### src/rtl/event_burst_gen.sv
// Event-strobe burst generator: emits burst_len single-cycle strobes spaced gap_len cycles apart.
// Optional macro EVENT_BURST_GEN_REPEAT_EN adds repeat_en for continuous re-bursting until stop.
module event_burst_gen #(
    parameter int CNT_W = 8,
    parameter int GAP_W = 8
) (
    input  logic             clk,
    input  logic             rst,
    input  logic             start,
    input  logic             stop,
`ifdef EVENT_BURST_GEN_REPEAT_EN
    input  logic             repeat_en,
`endif
    input  logic [CNT_W-1:0] burst_len,
    input  logic [GAP_W-1:0] gap_len,
    output logic             e_pulse,
    output logic [CNT_W-1:0] pulse_idx,
    output logic             busy,
    output logic             done,
    output logic             aborted,
    output logic             overrun
);

    typedef enum logic [1:0] {IDLE, PULSE, GAP, DONE} state_t;

    state_t           state, state_nxt;
    logic [CNT_W-1:0] len_q, len_nxt;
    logic [CNT_W-1:0] rem_q, rem_nxt;
    logic [CNT_W-1:0] idx_nxt;
    logic [GAP_W-1:0] gap_q, gap_nxt;
    logic [GAP_W-1:0] gcnt_q, gcnt_nxt;
    logic             rep_q, rep_nxt;
    logic             abort_nxt;

    // rem_q counts strobes still to emit, including the one in the current PULSE cycle
    always_comb begin
        state_nxt = state;
        len_nxt   = len_q;
        gap_nxt   = gap_q;
        rem_nxt   = rem_q;
        gcnt_nxt  = gcnt_q;
        rep_nxt   = rep_q;
        abort_nxt = 1'b0;
        idx_nxt   = pulse_idx;
        case (state)
            IDLE: begin
                if (start) begin
                    len_nxt = burst_len;
                    gap_nxt = gap_len;
                    rem_nxt = burst_len;
                    idx_nxt = '0;
`ifdef EVENT_BURST_GEN_REPEAT_EN
                    rep_nxt = repeat_en;
`else
                    rep_nxt = 1'b0;
`endif
                    state_nxt = (burst_len == '0) ? DONE : PULSE;
                end
            end
            PULSE: begin
                if (stop) begin
                    state_nxt = DONE;
                    abort_nxt = 1'b1;
                end else if (rem_q == CNT_W'(1)) begin
                    if (rep_q) begin
                        rem_nxt   = len_q;
                        gcnt_nxt  = gap_q;
                        state_nxt = (gap_q == '0) ? PULSE : GAP;
                    end else begin
                        state_nxt = DONE;
                    end
                end else begin
                    rem_nxt   = rem_q - CNT_W'(1);
                    gcnt_nxt  = gap_q;
                    state_nxt = (gap_q == '0) ? PULSE : GAP;
                end
            end
            GAP: begin
                if (stop) begin
                    state_nxt = DONE;
                    abort_nxt = 1'b1;
                end else if (gcnt_q <= GAP_W'(1)) begin
                    state_nxt = PULSE;
                end else begin
                    gcnt_nxt = gcnt_q - GAP_W'(1);
                end
            end
            DONE: state_nxt = IDLE;
            default: state_nxt = IDLE;
        endcase
        // Index of an upcoming strobe is how many have already gone out in this pass
        if (state_nxt == PULSE) begin
            idx_nxt = len_nxt - rem_nxt;
        end
    end

    always_ff @(posedge clk or posedge rst) begin
        if (rst) begin
            state     <= IDLE;
            len_q     <= '0;
            gap_q     <= '0;
            rem_q     <= '0;
            gcnt_q    <= '0;
            rep_q     <= 1'b0;
            e_pulse   <= 1'b0;
            pulse_idx <= '0;
            busy      <= 1'b0;
            done      <= 1'b0;
            aborted   <= 1'b0;
            overrun   <= 1'b0;
        end else begin
            state     <= state_nxt;
            len_q     <= len_nxt;
            gap_q     <= gap_nxt;
            rem_q     <= rem_nxt;
            gcnt_q    <= gcnt_nxt;
            rep_q     <= rep_nxt;
            e_pulse   <= (state_nxt == PULSE);
            pulse_idx <= idx_nxt;
            busy      <= (state_nxt == PULSE) || (state_nxt == GAP);
            done      <= (state_nxt == DONE);
            aborted   <= abort_nxt;
            overrun   <= start && (state != IDLE);
        end
    end

endmodule

### config.mk
export PLATFORM = ihp-sg13g2
export DESIGN_NAME = event_burst_gen
export DESIGN_NICKNAME = d
export VERILOG_FILES = /design/src/rtl/event_burst_gen.sv
export SDC_FILE = /design/constraint.sdc
export NUM_CORES = 1
export LEC_CHECK = 0
export BUFFER_PORTS_ARGS = -buffer_cell sg13g2_buf_2
export CORE_MARGIN = 20
export CORE_UTILIZATION = 45
export DETAILED_ROUTE_END_ITERATION = 8
export SLEW_MARGIN = 20
export SYNTH_ARGS = -nofsm -noshare
export SYNTH_HDL_FRONTEND = slang
export SYNTH_SLANG_ARGS = --single-unit
### constraint.sdc
create_clock -name clk -period 2.1 [get_ports clk]
set_clock_uncertainty 0.15 [all_clocks]
set_input_delay 0.42 -clock clk [delete_from_list [all_inputs] [get_ports clk]]
set_output_delay 0.42 -clock clk [all_outputs]
set_load 0.1 [all_outputs]
# Word-level counts from Yosys, hierarchy flattened
# Cells that the tools add are included.
dict set report totals {
  regBits 47
  latch_bits 0
  mem_bits_rw 0
  romBits 0
  in_bits 20
  mem_count 0
}
dict set report classes {
  add_sub_neg 3
  multipliers 0
  div_mod_pow 0
  magnitude_cmp 1
  eq_ne 11
  shifts 0
  muxes 24
  bitwise_logic 0
  n_reduce_logical 13
}
# operator n
set ops {}
lappend ops {{two-way mux 8 bit} 12}
lappend ops {{one-hot mux 8 bit (2 select lines)} 2}
lappend ops {{logical NOT 8 bit} 2}
lappend ops {{subtractor 8 x 1 -> 8 bit, second input constant} 2}
lappend ops {{two-way mux 2 bit} 7}
lappend ops {{equality test 2 bit, second input constant} 4}
lappend ops {{equality test 8 x 1 -> 1 bit, second input constant} 1}
lappend ops {{less-or-equal comparator 8 x 1 -> 1 bit, second input constant} 1}
lappend ops {{!= test 2 bit, second input constant} 4}
lappend ops {{one-hot mux 2 bit (4 select lines)} 1}
lappend ops {{nonzero test 2 bit} 4}
lappend ops {{subtractor 8 bit} 1}
lappend ops {{AND reduction 5 bit} 1}
lappend ops {{equality test 2 x 1 -> 1 bit, second input constant} 2}
lappend ops {{AND reduction 2 bit} 2}
lappend ops {{logical NOT 2 bit} 1}
lappend ops {{two-way mux 1 bit} 2}
lappend ops {{OR reduction 2 bit} 1}
lappend ops {{logical AND 1 bit} 1}
lappend ops {{logical OR 1 bit} 1}

# Logic depth before layout (Yosys ltp)
# Gate-level depths: netlist of the first run.
dict set report logic_depth {
  ltp_word 8
  ltp_mapped 9
  ltp_nobuf 7
}

# Worst setup path before layout of the first run
# No wires, ideal clock.
dict set report synth_path {
  path_kind {input to register}
  from {in stop}
  to {reg pulse_idx[7]}
  arrival_time_ns 1.481
  required_time_ns 1.816
  slack_ns 0.335
  stages 7
  path_buffers 0
  path_cell_list {or3_2 or4_1 mux2_2 nor4_2 a221oi_1 a21o_1 nand4_1}
}
dict set report synth_via {
  elab_chain_cells 5
}
# element line
set synth_lines {}
lappend synth_lines {{start: declaration} 10} ;# input logic stop,
lappend synth_lines {{parallel branches: the longest is 5 deep, another holds subtractor 8 bit} --}
lappend synth_lines {{end signal: assignment} 119} ;# pulse_idx <= idx_nxt;
lappend synth_lines {{end: declaration} 17} ;# output logic [CNT_W-1:0] pulse_idx,
# Several ways; the timed one is not identified.
# A chain may end at the register's enable or synchronous reset.

# Worst setup path after layout of the first run
dict set report layout_path {
  from {reg state[0]}
  to {reg pulse_idx[7]}
}
dict set report layout_via {
  elab_chain_cells 6
}
# element line
set layout_lines {}
lappend layout_lines {{start: declaration} 26} ;# state_t state, state_nxt;
lappend layout_lines {{start signal: assignment} 112} ;# state <= state_nxt;
lappend layout_lines {{parallel branches: the longest is 6 deep, another holds subtractor 8 bit} --}
# Several ways; the timed one is not identified.

==> metrics.md, run 1 <==
| Metric | Value |
|---|---|
| Starting DRC count in detailed routing | `176` |
| Detailed placement HPWL | `8.15 mm` |
| Maximum vdd drop | `7.18 mV` |
| Max-slew violation count | `0` |
| CTS Hold Bufs | `0` |
| Tightest Pin Transition | `0.288 ns` |
| Core ar. | `0.0109 mm²` |
| Largest family of logic cells by synthesized area | `simple AND/OR/NAND/NOR gates` |
| Fin crit share | `88.9%` |
| Hold path depth | `2` |
| Int Power | `2.75 mW` |
| Largest net degree at the start of global routing | `9` |
| Worst R2R Setup Slack | `0.23 ns` |
| Unrepaired setup endpoints after global routing | `no` |
| Die Y | `147 µm` |
| Tap Cells | `0` |
| WL Metal2 | `5.09 mm` |
| Area Overhead vs Synth | `11.8%` |
| Pre-Repair DR Iteration Count | `4` |
| CTS Buf Count | `9` |
| Initial antenna violation count | `0` |
| CP startpoint kind | `flip-flop` |
| Crit path time final | `1.87 ns` |
| Clock Tree Buf Depth | `2` |
| Layout Nets | `412` |
| Synth warn | `1` |
| CTS tree | `built` |
| Clock power frac | `8.0%` |
| Share of cells above drive strength 1 | `15.1%` |
| Vias in the first global route | `2632` |
| WP data required | `2.05 ns` |
| ANT nets after route | `0` |
| I/O Buffers | `32` |
| Die ar. | `0.0216 mm²` |
| Post-Syn Nets | `344` |
| Reg power frac | `46.1%` |
| Post-synthesis compound-gate area fraction | `15.7%` |
| Cell variety after synth | `36` |
| Fmax | `0.536 GHz` |
| Overflow after GRT | `0` |
| Dpl cells | `381` |
| Top post-synthesis cells by area | `dfrbpq_1 45%, o21ai_1 5.8%, mux2_1 4.9%` |
| Antenna diodes | `0` |
| Simple-gate area share of the yosys netlist | `25.8%` |
| CTS sink count | `47` |
| Leakage | `345 nW` |
| Setup violators final | `0` |
| Commonest non-fill, non-tap cell in the layout | `dfrbpq_1` |
| Drt wl/cell | `25.7 µm` |
| Yosys top cell area share | `44.8%` |
| Routed vias | `2542` |
| Critical path, cell by cell | `nor2b_2 -> nand3b_1 -> mux2_2 -> nor4_2 -> a221oi_1 -> a21o_1 -> nand4_1` |
| CP max stage delay | `0.27 ns` |
| Hold Crit Class | `reg2reg` |
| Vias per cell | `6.50` |
| Mux contribution to synthesized area | `5.72%` |
| Worst Setup End Kind | `flip-flop` |
| Placement Rows | `27` |
| Status | `finished clean` |
| Final TNS setup | `0 ns` |
| Total Routing Usage GR | `6.61%` |
| Root Driver | `buf_4` |
| Sw frac | `37.3%` |
| XOR/XNOR Fraction of Synth Area | `3.95%` |
| Routability Congestion | `0.510` |
| Pwr Density | `763 mW/mm²` |
| Clock transition at path regs | `0.04 ns` |
| Worst-Skew Late Latency | `0.23 ns` |
| Crit path max fanout | `8` |
| I/O Pins | `33` |
| Critical path class | `reg2reg` |
| Max-fanout violation count | `0` |
| Most frequent cells in the layout | `47 x dfrbpq_1, 37 x buf_2, 33 x o21ai_1` |
| First-pass GRT wire length | `16.3 mm` |
| Combinational fraction of design power | `45.9%` |
| Post-cts sizing count | `0` |
| Rel. slew slack | `88.5%` |
| Post-synthesis instance area | `0.00514 mm²` |
| Psw | `1.64 mW` |
| R2r worst-path depth | `7` |
| Avg Inst Size Synth | `15.9 µm²` |
| Worst endpoint data arrival time | `1.82 ns` |
| Sequential-to-total area share from yosys stat | `44.8%` |
| Metal3 WL | `4.57 mm` |
| CTS H-tree depth | `3` |
| Final Util | `52.8%` |
| Initial core utilization | `47.2%` |
| Worst path slowest cell | `dfrbpq_1` |
| Synthesized flop and latch total | `47` |
| WL final | `10.0 mm` |
| Max Cap Violations | `0` |
| Die Span X | `147 µm` |
| Area leader, netlist | `dfrbpq_1` |
| Mapped Cells | `324` |
| Setup Buffers After CTS | `0` |
| Final hold violation count | `0` |
| Routed Metal4 length | `376 µm` |
| # DRC | `0` |
| Post-route insts no fill | `391` |
## synthesized netlist by cell type
cell	n
a21o_1	10
a21oi_1	22
a21oi_2	1
a221oi_1	7
a22oi_1	6
and2_1	15
and3_1	5
and4_1	2
buf_1	8
buf_2	3
buf_4	2
dfrbpq_1	47
inv_1	17
mux2_1	14
mux2_2	2
nand2_1	22
nand2b_1	6
nand2b_2	1
nand3_1	26
nand3b_1	3
nand4_1	7
nor2_1	19
nor2b_1	4
nor2b_2	1
nor3_1	6
nor3_2	1
nor4_1	6
nor4_2	3
o21ai_1	33
or2_1	4
or2_2	2
or3_1	1
or3_2	1
or4_1	3
xnor2_1	10
xor2_1	4
## sequential cells by signal, summed over array words and instances (netlist names)
| name | flops |
|---|---|
| gap_q | 8 |
| gcnt_q | 8 |
| len_q | 8 |
| pulse_idx | 8 |
| rem_q | 8 |
| state | 2 |
| aborted | 1 |
| busy | 1 |
| done | 1 |
| e_pulse | 1 |
| overrun | 1 |
## final cells by class
cell class / instances / area [µm²]
clock buffers: 9 / 131
flip-flops and latches: 47 / 2300
inverters: 17 / 92.5
clock inverters: 1 / 5.44
fillers: 635 / 5130
repair buffers: 70 / 582
multi-input cells: 247 / 2630
## cells by family (layout without fill, tap and decap cells)
| family | Yosys count | in the layout |
|---|---|---|
| flops | 47 | 47 |
| simple gates | 138 | 138 |
| compound gates | 79 | 79 |
| buf+inv | 30 | 97 |
| xor+xnor | 14 | 14 |
| mux | 16 | 16 |
## power by group through the flow
stage | logic (mW) | registers, mW | clock network, mW
3_3_place_gp | 1.99 | 2.03 | 0
6_report | 2.01 | 2.02 | 0.348
2_1_floorplan | 1.29 | 2.26 | 0
4_1_cts | 2.02 | 2.02 | 0.363
5_1_grt | 2.22 | 2.06 | 0.389
3_5_place_dp | 2.02 | 2.04 | 0
## stage by stage
step                      setup slack [ns]  hold WS, ns  cell area [µm²]  power [mW]
after floorplan                      0.335        0.121             5140        3.54
after global placement               0.113        0.128             5610        4.02
after detailed placement            0.0861        0.133             5610        4.06
after CTS                            0.243        0.145             5740        4.41
after global routing                0.0848        0.163             5740        4.67
final                                0.233        0.141             5740        4.38
## path summary, 6_finish.rpt
kind | to | from
max in group asynchronous | busy | rst
worst min register to register | pulse_idx[1] | pulse_idx[1]
worst max-delay path | pulse_idx[7] | state[0]
worst max register to register | pulse_idx[7] | state[0]
worst min-delay path | pulse_idx[1] | pulse_idx[1]
min in group asynchronous | len_q[6] | rst
## critical path, delay by kind of cell, from the launching register on
family	cells	cell delay, ns
muxes	1	0.22
DFF	1	0.27
AOI/OAI and AO/OA	2	0.44
and+or+nand+nor	4	0.65
## per-layer routing
layer | share of wire, % | vias to the layer above | global-route usage (%)
Metal1 | - | 1336 | -
Metal4 | 3.7 | 4 | 0.0859
Metal3 | 45 | 59 | 10.6
Metal5 | 0.14 | - | 0
Metal2 | 51 | 1143 | 16.5
(Power assumes the default switching activity.)
==> run 2: changes to the inputs <==
--- a/config.mk
+++ b/config.mk
@@ -5,10 +5,13 @@
 export SDC_FILE = /design/constraint.sdc
 export NUM_CORES = 1
 export LEC_CHECK = 0
+export ABC_AREA = 1
 export BUFFER_PORTS_ARGS = -buffer_cell sg13g2_buf_2
 export CORE_MARGIN = 20
 export CORE_UTILIZATION = 45
+export CTS_CLUSTER_SIZE = 5
 export DETAILED_ROUTE_END_ITERATION = 8
+export PLACE_DENSITY = 0.66
 export SLEW_MARGIN = 20
 export SYNTH_ARGS = -nofsm -noshare
 export SYNTH_HDL_FRONTEND = slang
==> metrics.md, run 2 <==
| Metric | Value |
|---|---|
| Detailed placement HPWL | `5.80 mm` |
| Top post-synthesis cells by area | `dfrbpq_1 53%, nand2_1 6.5%, nor2_1 5.9%` |
| WP data required | `2.07 ns` |
| Sw frac | `36.1%` |
| Routability Congestion | `0.484` |
| Share of cells above drive strength 1 | `17.7%` |
| Max-fanout violation count | `0` |
| Die ar. | `0.0191 mm²` |
| Max Cap Violations | `0` |
| Mapped Cells | `285` |
| Die Span X | `138 µm` |
| CTS H-tree depth | `3` |
| CP max stage delay | `0.21 ns` |
| Rel. slew slack | `88.2%` |
| Post-synthesis instance area | `0.00433 mm²` |
| Vias per cell | `5.64` |
| Synth warn | `1` |
| Yosys top cell area share | `53.1%` |
| Clock transition at path regs | `0.04 ns` |
| Critical path class | `reg2reg` |
| Die Y | `138 µm` |
| Max-slew violation count | `0` |
| Sequential-to-total area share from yosys stat | `53.1%` |
| Fin crit share | `89.4%` |
| # DRC | `0` |
| Root Driver | `buf_4` |
| Pre-Repair DR Iteration Count | `4` |
| Avg Inst Size Synth | `15.2 µm²` |
| Crit path max fanout | `4` |
| Worst endpoint data arrival time | `1.85 ns` |
| Most common cell in the netlist | `dfrbpq_1` |
| Pre-CTS setup slack | `0.0332 ns` |
| Maximum vdd drop | `7.00 mV` |
| I/O Pins | `33` |
| Int Power | `2.49 mW` |
| Mux contribution to synthesized area | `3.35%` |
| Initial antenna violation count | `0` |
| Critical path, cell by cell | `inv_2 -> nor2_2 -> nand3_1 -> nor2_1 -> inv_1 -> nand2_1 -> nand2_1 -> nand2_1 -> nand2_2 -> nand2_1 -> nand2_2 -> nand2_2 -> nand2_2 -> nand2_2 -> nand2_2 -> nand2_2 -> nand2_2 -> nand2_2 -> nand2_2 -> nand2_1 -> nand2_1 -> nand3_1 -> nand2_1` |
| Fmax | `0.532 GHz` |
| Post-synth top cells | `47 x dfrbpq_1, 43 x inv_1, 39 x nand2_1, 35 x nor2_1, 24 x o21ai_1` |
| Worst path slowest cell | `dfrbpq_1` |
| Largest family of logic cells by synthesized area | `simple AND/OR/NAND/NOR gates` |
| Crit path time final | `1.88 ns` |
| Clock Tree Buf Depth | `2` |
| Unrepaired setup endpoints after global routing | `no` |
| Delay-heaviest family, CP | `simple AND/OR/NAND/NOR gates` |
| Layout Nets | `366` |
| Overflow after GRT | `0` |
| Leakage | `293 nW` |
| WL final | `7.30 mm` |
| Post-synthesis compound-gate area fraction | `13.0%` |
| Final Util | `52.9%` |
| Bufs and invs on worst path | `2` |
| Worst-Skew Late Latency | `0.23 ns` |
| WL Metal2 | `4.05 mm` |
| Core ar. | `0.00925 mm²` |
| Area Overhead vs Synth | `13.0%` |
| CTS Buf Count | `9` |
| I/O Buffers | `32` |
| Commonest non-fill, non-tap cell in the layout | `dfrbpq_1` |
| Initial core utilization | `46.8%` |
| Synthesized flop and latch total | `47` |
| Main synth FF type | `dfrbpq_1` |
| CTS tree | `built` |
| Placement Rows | `25` |
| Crit path top cell by count | `nand2_2` |
| ANT nets after route | `0` |
| Origin of the worst setup path | `state[0]` |
| Metal3 WL | `3.14 mm` |
| Reg power frac | `49.3%` |
| Starting DRC count in detailed routing | `83` |
| Routed vias | `1945` |
| Post-Syn Nets | `305` |
| Simple-gate area share of the yosys netlist | `22.8%` |
| First-pass GRT wire length | `11.8 mm` |
| Worst Setup Slack, final | `0.222 ns` |
| Pwr Density | `797 mW/mm²` |
| XOR/XNOR Fraction of Synth Area | `1.01%` |
| Combinational fraction of design power | `41.8%` |
| Tap Cells | `0` |
| Vias in the first global route | `2028` |
| Most frequent cells in the layout | `47 x dfrbpq_1, 44 x inv_1, 38 x nand2_1` |
| Final TNS setup | `0 ns` |
| Setup violators final | `0` |
| Worst Setup End Kind | `flip-flop` |
| Clock power frac | `8.8%` |
| CTS Hold Bufs | `0` |
| Drt wl/cell | `21.2 µm` |
| Largest net degree at the start of global routing | `9` |
| CTS sink count | `47` |
| Hold Crit Class | `reg2reg` |
| Status | `finished clean` |
| Final hold violation count | `0` |
| CP startpoint kind | `flip-flop` |
| Hold wc startpoint | `pulse_idx[1]` |
| Tightest Pin Transition | `0.297 ns` |
| Psw | `1.41 mW` |
| Routed Metal4 length | `110 µm` |
| Antenna diodes | `0` |
| Cell variety after synth | `25` |
| Area leader, netlist | `dfrbpq_1` |
| Total Routing Usage GR | `5.44%` |
| Reg2reg start | `state[0]` |
## run 2: cell count changes after synthesis, sizes merged, moves of 6 or more
| cell | change |
|---|---|
| or2 | -6 |
| buf | -8 |
| xnor2 | -8 |
| nand2 | +28 |
| and2 | -13 |
| nor2 | +19 |
| inv | +28 |
| o21ai | -9 |
| nand4 | -7 |
| a221oi | -6 |
| mux2 | -8 |
| nand3 | -16 |
## run 2: routing by layer
layer | GRT usage, % | up-vias | part of all wire, %
Metal5 | 0 | - | 0
Metal4 | 0 | 0 | 1.5
Metal3 | 8.63 | 19 | 43
Metal2 | 13.8 | 848 | 56
Metal1 | - | 1078 | -
## run 2: what timing repair did
action                     4_1_cts  5_1_grt
setup buffers                    0        0
setup endpoints to repair        0        1
gates resized for setup          0        1
## run 2: cell type report
class	instances	area, µm²
Fill cell	544	4360
Sequential cell	47	2300
Multi-Input combinational cell	188	1750
Timing Repair Buffer	55	463
Inverter	45	249
Clock buffer	9	131
Clock inverter	1	5.44
## run 2: power by group through the flow
stage | clock network (mW) | logic, mW | registers [mW]
final | 0.344 | 1.63 | 1.92
after global routing | 0.384 | 1.81 | 1.96
after CTS | 0.358 | 1.64 | 1.93
after detailed placement | 0 | 1.63 | 1.94
after global placement | 0 | 1.61 | 1.94
after floorplan | 0 | 0.975 | 2.23
## run 2: final timing paths
path | slack, ns | to | cells past startpoint
min | 0.14 | pulse_idx[1] | 2
max reg2reg | 0.22 | pulse_idx[7] | 23
min reg2reg | 0.14 | pulse_idx[1] | 2
max in group asynchronous | 0.99 | e_pulse | 4
max | 0.22 | pulse_idx[7] | 23
min in group asynchronous | 0.30 | len_q[6] | 2
## run 2: per-stage QoR
step                      total power [mW]  hold WS [ns]  instance area [µm²]  cells
after floorplan                       3.20         0.121                 4330    285
after global placement                3.55         0.135                 4760    335
after detailed placement              3.57         0.131                 4760    335
after CTS                             3.92         0.145                 4890    345
after global routing                  4.15         0.171                 4900    345
final                                 3.90         0.144                 4900    345
## run 2: kinds of logic (layout without fill, tap and decap cells)
logic type / Yosys count / after routing
buffers and inverters: 50 / 110
AO/OA/AOI/OAI: 58 / 58
flip-flops: 47 / 47
multiplexers: 8 / 8
XOR/XNOR: 3 / 3
AND/OR/NAND/NOR: 119 / 119
## run 2: worst register-to-register path, delay by kind of cell (launching register included)
kind	cells	stage delay [ns]
flops	1	0.21
simple gates	21	1.29
buf+inv	2	0.10
